### src/rtl/demux_stream_1n.sv
// Registered 1:N stream demux: each accepted beat lands in a one-entry holding register per channel,
// one cycle after acceptance; in_ready drops only while the target channel is full and not draining.
module demux_stream_1n #(
  parameter  int WIDTH = 8,
  parameter  int N     = 4,
  parameter  int CNTW  = 8,
  localparam int SELW  = (N > 1) ? $clog2(N) : 1
) (
  input  logic                 clk,
  input  logic                 rst_n,
  input  logic [WIDTH-1:0]     in_data,
  input  logic [SELW-1:0]      in_sel,
  input  logic                 in_valid,
  output logic                 in_ready,
  input  logic                 mode,
  output logic [N*WIDTH-1:0]   out_data,
  output logic [N-1:0]         out_valid,
  input  logic [N-1:0]         out_ready,
  output logic [SELW-1:0]      rr_ptr,
  output logic [CNTW-1:0]      drop_cnt,
  output logic                 drop_err
);

  localparam logic [SELW-1:0] LAST = SELW'(N - 1);

  logic [SELW-1:0] tgt;
  logic            tgt_busy;
  logic            in_range;
  logic            accept;
  logic            drop;

  assign tgt      = mode ? rr_ptr : in_sel;
  assign in_range = (32'(tgt) < N);

  // Out-of-range targets are never busy, so they are always accepted and then dropped.
  always_comb begin
    tgt_busy = 1'b0;
    for (int k = 0; k < N; k++) begin
      if (tgt == SELW'(k)) tgt_busy = out_valid[k] & ~out_ready[k];
    end
  end

  assign in_ready = ~tgt_busy;
  assign accept   = in_valid & in_ready;
  assign drop     = accept & ~in_range;

  // A load wins over a drain, so a channel drained and reloaded in one cycle stays valid.
  always_ff @(posedge clk or negedge rst_n) begin
    if (!rst_n) begin
      out_valid <= '0;
      out_data  <= '0;
    end else begin
      for (int k = 0; k < N; k++) begin
        if (accept && in_range && (tgt == SELW'(k))) begin
          out_valid[k]                <= 1'b1;
          out_data[k*WIDTH +: WIDTH]  <= in_data;
        end else if (out_ready[k]) begin
          out_valid[k] <= 1'b0;
        end
      end
    end
  end

  always_ff @(posedge clk or negedge rst_n) begin
    if (!rst_n) begin
      rr_ptr <= '0;
    end else if (mode && accept) begin
      rr_ptr <= (rr_ptr == LAST) ? '0 : rr_ptr + 1'b1;
    end
  end

  always_ff @(posedge clk or negedge rst_n) begin
    if (!rst_n) begin
      drop_cnt <= '0;
      drop_err <= 1'b0;
    end else begin
      drop_err <= drop;
      if (drop && (drop_cnt != '1)) drop_cnt <= drop_cnt + 1'b1;
    end
  end

endmodule

### config.mk
export PLATFORM = ihp-sg13g2
export DESIGN_NAME = demux_stream_1n
export DESIGN_NICKNAME = d
export VERILOG_FILES = /design/src/rtl/demux_stream_1n.sv
export SDC_FILE = /design/constraint.sdc
export NUM_CORES = 1
export LEC_CHECK = 0
export BUFFER_PORTS_ARGS = -buffer_cell sg13g2_buf_2
export CAP_MARGIN = 20
export CORE_ASPECT_RATIO = 1.1
export CORE_UTILIZATION = 53
export DETAILED_ROUTE_END_ITERATION = 6
export GPL_ROUTABILITY_DRIVEN = 0
export HOLD_SLACK_MARGIN = 0.02
export PLACE_DENSITY = 0.91
export SETUP_SLACK_MARGIN = 0.2
export SLEW_MARGIN = 20
export SYNTH_ARGS = -nofsm -noshare
export SYNTH_HDL_FRONTEND = slang
export SYNTH_SLANG_ARGS = --single-unit
### constraint.sdc
create_clock -name clk -period 2.6 [get_ports clk]
set_input_delay 0.13 -clock clk [delete_from_list [all_inputs] [get_ports clk]]
set_output_delay 0.13 -clock clk [all_outputs]
set_load 0.03 [all_outputs]
---- Word level (Yosys, flattened, before mapping) ----
Index checks and enable logic that the tools add are counted.
cells by class
  add/subtract/negate cells ............... 1
  bitwise logic cells ..................... 10
  reductions and logical operators ........ 10
  muxes and demuxes ....................... 14
  eq/ne operators ......................... 4
operators with widths
  operator                                                                count
  1-bit two-way mux                                                       12
  2-bit nonzero test                                                      4
  2-bit equality test (second input constant)                             3
  1-bit bitwise AND                                                       5
  1-bit logical AND                                                       5
  1-bit inverter                                                          5
  2-bit two-way mux                                                       2
  2-bit by 1-bit adder with 2-bit output (second input constant)          1
  2-bit by 1-bit equality test with 1-bit output (second input constant)  1
  2-bit zero test                                                         1
storage, ports and cells
  output and inout bits ................... 48
  logic and storage cells ................. 48
  input bits .............................. 18
  register bits ........................... 38

---- Logic depth before layout (Yosys ltp) ----
Gate-level depths: netlist (run 1).
  depth after elaboration ................. 10
  mapped depth ............................ 5
  depth with buffers taken out ............ 5

---- Least setup slack after synthesis (run 1) ----
Ideal clock, no wire load.
  path type ............................... reg-to-reg
  from .................................... reg rr_ptr[0]
  to ...................................... reg rr_ptr[1]
  stages on the path, launching flop included .. 6
  setup time .............................. 128 ps
  path buffers ............................ 0
  period minus slack after synthesis ...... 973 ps
  required time ........................... 2472 ps
  arrival time ............................ 845 ps
  path slack .............................. 1627 ps
  cell sequence ........................... dfrbpq_1 -> nor2_1 -> a21o_1 -> a22oi_1 -> nand4_1 -> xnor2_1
on the way
  cells in the longest elaborated chain, start to end .. 9
  elaborated cells on any way between the ends .. 15
  those cells by class .................... add/sub: 1; eq/ne: 4; mux: 6; bitwise: 2; reduce/logical: 2
RTL lines
  item                            line  source
  from (decl)                     19    output logic [SELW-1:0] rr_ptr,
  from (signal assigned)          68    rr_ptr <= (rr_ptr == LAST) ? '0 : rr_ptr + 1'b1;
  2-bit two-way mux               32    assign tgt = mode ? rr_ptr : in_sel;
  2-bit zero test                 39    if (tgt == SELW'(k)) tgt_busy = out_valid[k] & ~out_ready[k];
  1-bit two-way mux (4 in a row)  39
  1-bit inverter                  43    assign in_ready = ~tgt_busy;
  1-bit bitwise AND               44    assign accept = in_valid & in_ready;
  1-bit logical AND               67    end else if (mode && accept) begin
Parallel ways exist; a longest one is shown, timed or not.
A chain may end at the register's enable or synchronous reset.

---- Final worst setup path (run 1) ----
  from .................................... reg rr_ptr[0]
  to ...................................... reg out_data[20]
on the way
  cells in the longest elaborated chain, start to end .. 9
  elaborated cells on any way between the ends .. 12
  those cells by class .................... eq/ne: 3; mux: 5; bitwise: 2; reduce/logical: 2
RTL lines
  item                             line  source
  2-bit two-way mux (*)            32
  2-bit zero test                  39
  1-bit two-way mux (4 in a row)   39
  1-bit inverter                   43
  1-bit bitwise AND                44
  1-bit logical AND (*)            54    if (accept && in_range && (tgt == SELW'(k))) begin
  to (signal, indexed assignment)  56    out_data[k*WIDTH +: WIDTH] <= in_data;
  to (decl)                        16    output logic [N*WIDTH-1:0] out_data,
Every way passes the cells marked *; elsewhere a longest branch is shown, timed or not.

==> impl_metrics.toml, run 1 <==
[synthesis]
synth-simple-area-share = 0.0854
ys_types = 21
synthCells = 120
netlist_area_um2 = 2910
synthTopCellsByCount = "dfrbpq_1, mux2_1, buf_1"
yosys.area.top_type = "dfrbpq_1"
yosysTopAreaCellShare = 0.639
yosysMostFrequentCell = "dfrbpq_1"
ys_seq_area_frac = 0.639
synth_comb_area_leader = "multiplexers"
synth_area_leaders = "dfrbpq_1, mux2_1, buf_1"
synthFlopType = "dfrbpq_1"
synth_compound_area_frac = 0.0212
avgSynthCellArea_um2 = 24.3
synthesis.yosys.warnings = 1
synthXorXnorAreaFrac = 0.00997
synth-seq-cells = 38
synth.area.mux_share = 0.199

[cts]
post_cts.repair.setup_buffers = 0
h-tree-depth = 3
insertion_delay_ns = 0.22
cts_tree = "done"
clk_pin_slew_ns = 0.04
clockBufferDepth = 2
clock-sinks = 38
cts_resized = 0
hold_buffers = 0
cts_buffers = 9
clock-root-buffer = "buf_4"

[grt]
grt_pass1_vias = 1221
grt_max_degree = 9
grt_pass1_wl_um = 8790
antenna_found_initial = 0
grt-ovfl-total = 0
grt_use_total = 0.0711

[die]
ios = 66
die_x_um = 106
initial_utilization = 0.550
die_area_um2 = 11900
tap_cells = 0
core_area_um2 = 5300
fp.dieH_um = 113
fp-row-count = 20

[power]
combinationalPowerShare = 0.331
p_int_w = 0.00161
switching_share = 0.295
ir_worst_vdd_mv = 3.57
p_leak_nw = 135
power_density_nw_per_um2 = 642
power.clock.fraction = 0.114
seqPwrFrac = 0.555
switching_power_w = 0.000676

[run_status]
outcome = "complete, no violations"

[drt]
drcViolationCount = 0
via_per_inst = 5.89
num_vias = 1125
dr.pass1.iters = 4
wl_metal3_um = 2550
wl_metal2_um = 3150
first_iter_violations = 112
wl_per_cell_um = 30.8
drt_wl_total_um = 5880
drtAntennaViolNets = 0
dr_wl_metal4_um = 186

[layout]
diodes = 0
post-route-cell-area_um2 = 3570
drive_gt1_frac = 0.340
stdcell_count = 191
fin_nets = 209
syn_to_final_growth_pct = 22.5

[critical_path]
rr_worst_depth = 5
crit_fanout = 7
r2r_setup_slack_ns = 1.36
worstPathArrival_ns = 1.34
critPathLaunchType = "flip-flop"
critical_path_class = "flip-flop to flip-flop"
cp-end-kind = "flip-flop"
cp.required_ns = 2.70

[sta]
drv_fanout = 0
finalSetupViolations = 0
finClkSkew_ns = 0.00619
post-route-period-util = 0.476
fin_tns_setup_ns = 0
worst_slew_pin_slew_ns = 0.265
hold_viol_final = 0
max_freq_mhz = 808
rsz0062_at_grt = "no"
relSlewSlack = 0.894
drv_slew = 0
post-route-min-period_ns = 1.24

[place]
dpl-instance-area_um2 = 3430
placed_cells = 180
port_buffers = 56
place_hpwl_um = 4680

[hold_path]
hold_path.class = "input port to asynchronous set/reset pin"

[job]
drv_cap = 0
-- power groups by stage --
| stage | clock network (W) | logic [W] | registers (W) |
|---|---|---|---|
| finish | 0.000261 | 0.000758 | 0.00127 |
| detailed placement | 0 | 0.000769 | 0.00128 |
| floorplan | 0 | 0.000227 | 0.00152 |
| CTS | 0.000262 | 0.000770 | 0.00128 |
| global placement | 0 | 0.000751 | 0.00127 |
| global route | 0.000289 | 0.000802 | 0.00130 |
-- logic make-up after synthesis --
family,count (synthesis)
AO/OA/AOI/OAI,6
buffers and inverters,14
XOR/XNOR,2
other,1
multiplexers,32
flip-flops,38
AND/OR/NAND/NOR,27
-- flip-flops by register name (all words and copies together) (netlist names) --
name and count:
out_data 32, out_valid 4, rr_ptr 2
-- per-layer routing --
| layer | part of all wire | vias to the layer above | GRT usage |
|---|---|---|---|
| Metal5 | 0 | - | 0 |
| Metal4 | 0.032 | 0 | 0.00619 |
| Metal3 | 0.43 | 34 | 0.106 |
| Metal2 | 0.54 | 523 | 0.182 |
| Metal1 | - | 568 | - |
-- per-stage QoR --
step | utilization | power [W] | setup WS, ns | hold WS, ns
global route | 0.673 | 0.00239 | 1.30 | 0.106
floorplan | - | 0.00174 | 1.63 | 0.227
global placement | 0.647 | 0.00202 | 1.37 | 0.303
finish | 0.673 | 0.00229 | 1.36 | 0.115
detailed placement | 0.647 | 0.00205 | 1.34 | 0.310
CTS | 0.673 | 0.00231 | 1.38 | 0.112
-- cell usage in the layout, fill, tap and decap left out --
cell,n
buf_2,56
dfrbpq_1,38
mux2_1,32
tielo,9
buf_4,9
buf_1,9
nor2b_1,6
and2_1,4
nand3_1,4
or2_1,3
nand2b_1,3
o21ai_1,3
inv_1,3
xnor2_1,2
nand2_1,2
nand3b_1,2
a22oi_1,2
nand4_1,1
nor2_1,1
nor3_1,1
a21o_1,1
-- critical path, stage by stage, from the launching register on --
cell      delay (ns)
dfrbpq_1        0.24
nand3b_1        0.13
o21ai_1         0.08
nand3_1         0.27
buf_1           0.23
mux2_1          0.17
-- path summary, 6_finish.rpt --
kind,startpoint,end
max in group asynchronous,rst_n,out_data[14]
max reg2reg,rr_ptr[0],out_data[20]
min in group clk,in_data[1],out_data[9]
min reg2reg,out_data[18],out_data[18]
max,rr_ptr[0],out_data[20]
min,rst_n,out_data[9]
-- layout make-up --
type / count / area [um2]
flip-flops and latches: 38 / 1860
clock inverters: 2 / 10.9
clock buffers: 9 / 131
fillers: 241 / 1730
repair buffers: 65 / 573
multi-input cells: 67 / 920
tie cells: 9 / 65.3
inverters: 1 / 5.44
No activity file was read; power rests on OpenSTA's default activity.
==> inputs of run 2 (changes only) <==
Settings changed: ABC_AREA set to 1, CORE_UTILIZATION 53 to 46, PLACE_DENSITY 0.91 to 0.82.
Clock period 2.6 ns to 1 ns, I/O delays scaled along.
==> run 2 against run 1 <==
Net effect: the run now ends with negative setup slack unresolved; core utilization is 3.8 points lower; critical path depth is 6 higher; non-clock buffer count is 45 higher; final cell count is 66% higher; final area is 26% higher; setup slack worse by 1.5 ns; highest routed layer is now Metal5.
==> impl_metrics.toml, run 2 <==
[run_status]
outcome = "finished with violations"
violations = "negative setup slack"

[critical_path]
rr_worst_depth = 11
startpoint = "rr_ptr[0]"
worstPathArrival_ns = 1.24
crit_fanout = 8
critical_path_class = "flip-flop to flip-flop"
critPathLaunchType = "flip-flop"
cp_slowest_stage_delay_ns = 0.19
path_cells = "nand2_2 > nand2_2 > nand3_1 > nand2_1 > nor2_2 > buf_2 > buf_8 > nand3_1 > buf_4 > nand2_2 > nand2_1"
cp-endpoint = "out_data[30]"
cpMaxStageDelayCell = "dfrbpq_2"
cp.required_ns = 1.10
r2r_start = "rr_ptr[0]"
r2r_setup_slack_ns = -0.13
crit_top_cell = "nand2_2"
r2r-end = "out_data[30]"
cp-end-kind = "flip-flop"

[drt]
drt_wl_total_um = 7360
wl_per_cell_um = 23.2
dr.pass1.iters = 4
via_per_inst = 5.47
drcViolationCount = 0
num_vias = 1733
drtAntennaViolNets = 0
first_iter_violations = 113

[place]
port_buffers = 56
placed_cells = 292
dpl-instance-area_um2 = 4170
dp_slack_ns = -0.0841
place_hpwl_um = 5870

[sta]
hold_ws_ns = 0.0280
worst_slew_pin_slew_ns = 0.222
finClkSkew_ns = 0.00434
max_freq_mhz = 881
drv_fanout = 0
drv_slew = 0
post-route-min-period_ns = 1.13
setup_ws_ns = -0.135
finalSetupViolations = 39
post-route-period-util = 1.13
rsz0062_at_grt = "yes"
hold_viol_final = 0
relSlewSlack = 0.911

[power]
ir_worst_vdd_mv = 9.70
switching_power_w = 0.00198
power.clock.fraction = 0.119
power_w = 0.00623
power_density_nw_per_um2 = 1380
switching_share = 0.318
p_leak_nw = 191
p_int_w = 0.00425
combinationalPowerShare = 0.361
seqPwrFrac = 0.520

[synthesis]
synth-seq-cells = 38
ys_types = 17
synthesis.yosys.warnings = 1
ys_seq_area_frac = 0.546
avgSynthCellArea_um2 = 16.7
synthTopCellsByCount = "nand2_1, dfrbpq_1, nand4_1"
synth_area_leaders = "dfrbpq_1, nand2_1, nand4_1"
synthCells = 204
yosysTopAreaCellShare = 0.546
yosysMostFrequentCell = "nand2_1"
synthFlopType = "dfrbpq_1"
yosys.area.top_type = "dfrbpq_1"
netlist_area_um2 = 3410

[layout]
top_regs = "out_data (32), out_valid (4), rr_ptr (2)"
drive_gt1_frac = 0.429
largest_reg_flops = 32
multi_input_area_um2 = 1340
top_register = "out_data"
seq_area_um2 = 1870
post-route-cell-area_um2 = 4510
diodes = 0
mostFrequentLayoutCell = "buf_2"
mostFrequentLayoutCells = "buf_2, nand2_2, buf_1, nand2_1, dfrbpq_1"
stdcell_count = 317
nFillCells = 366
syn_to_final_growth_pct = 32.1
fin_nets = 330

[hold_path]
hold_path.class = "input port to flip-flop"

[job]
drv_cap = 0

[cts]
clockBufferDepth = 2
clk_pin_slew_ns = 0.04
insertion_delay_ns = 0.22
h-tree-depth = 3
cts_buffers = 9
clock-root-buffer = "buf_4"
cts_tree = "done"
clock-sinks = 38

[die]
fp.dieH_um = 125
ios = 66
tap_cells = 0
initial_utilization = 0.481
core_area_um2 = 7090
fp-row-count = 23
die_area_um2 = 14700
die_x_um = 117

[grt]
grt_max_degree = 9
grt_pass1_vias = 1864
antenna_found_initial = 0
grt_use_total = 0.0717
grt_pass1_wl_um = 11500
grt-ovfl-total = 0
==> run 2: changes by cell type after synthesis, moves of 4 or more <==
cell / delta
and2_1: -4
nand2_1: +55
buf_8: +5
nand2_2: +23
mux2_1: -32
inv_1: +4
nand4_1: +33
nand3_1: +4
==> run 2: logic make-up after synthesis <==
| logic type | after synthesis | share of synthesized area |
|---|---|---|
| AND/OR/NAND/NOR | 137 | 0.366 |
| flip-flops | 38 | 0.546 |
| buffers and inverters | 27 | 0.0820 |
| XOR/XNOR | 1 | 0.00426 |
| other | 1 | 0.00213 |
==> run 2: final cells by class <==
class,instances,area share
clock inverters,2,0.00242
multi-input cells,138,0.297
clock buffers,14,0.0371
tie cells,9,0.0145
inverters,6,0.00886
repair buffers,110,0.226
flip-flops and latches,38,0.414
==> run 2: power by group through the flow <==
stage / sequential, W / clock, W / combinational [W]
4_1_cts: 0.00325 / 0.000758 / 0.00225
2_1_floorplan: 0.00386 / 0 / 0.000706
3_3_place_gp: 0.00325 / 0 / 0.00212
6_report: 0.00324 / 0.000740 / 0.00225
5_1_grt: 0.00330 / 0.000824 / 0.00244
3_5_place_dp: 0.00326 / 0 / 0.00217
==> run 2: worst min-delay path by stage <==
stage	depth (start not counted)	startpoint	endpoint
6_report	3	out_ready[3]	out_valid[3]
5_1_grt	3	out_ready[3]	out_valid[3]
4_1_cts	3	out_ready[3]	out_valid[3]
3_5_place_dp	3	out_ready[3]	out_valid[3]
3_3_place_gp	3	out_ready[3]	out_valid[3]
2_1_floorplan	0	rst_n	out_data[0]
==> run 2: repair_timing <==
item | 4_1_cts | 5_1_grt
pin swaps | 7 | 1
setup buffers | 5 | 4
endpoints found under the hold margin | 1 | 1
resized for setup | 17 | 7
endpoints found under the setup margin | 39 | 39
==> run 2: layer usage <==
metal	routed length, um	GRT usage	share of wire
Metal3	3020	0.104	0.41
Metal5	16	0	0.0022
Metal4	243	0.00164	0.033
Metal2	4080	0.193	0.55
==> run 2: critical path, delay by kind of cell, from the launching register on <==
family,cells,cell delay [ns]
flip-flops,1,0.19
AND/OR/NAND/NOR,8,0.52
buffers and inverters,3,0.30
==> run 2: metrics by stage <==
step	setup TNS (ns)	utilization
global route	-7.20	0.635
floorplan	-1.74	-
finish	-3.76	0.635
CTS	-2.38	0.628
global placement	-1.02	0.588
detailed placement	-1.84	0.588
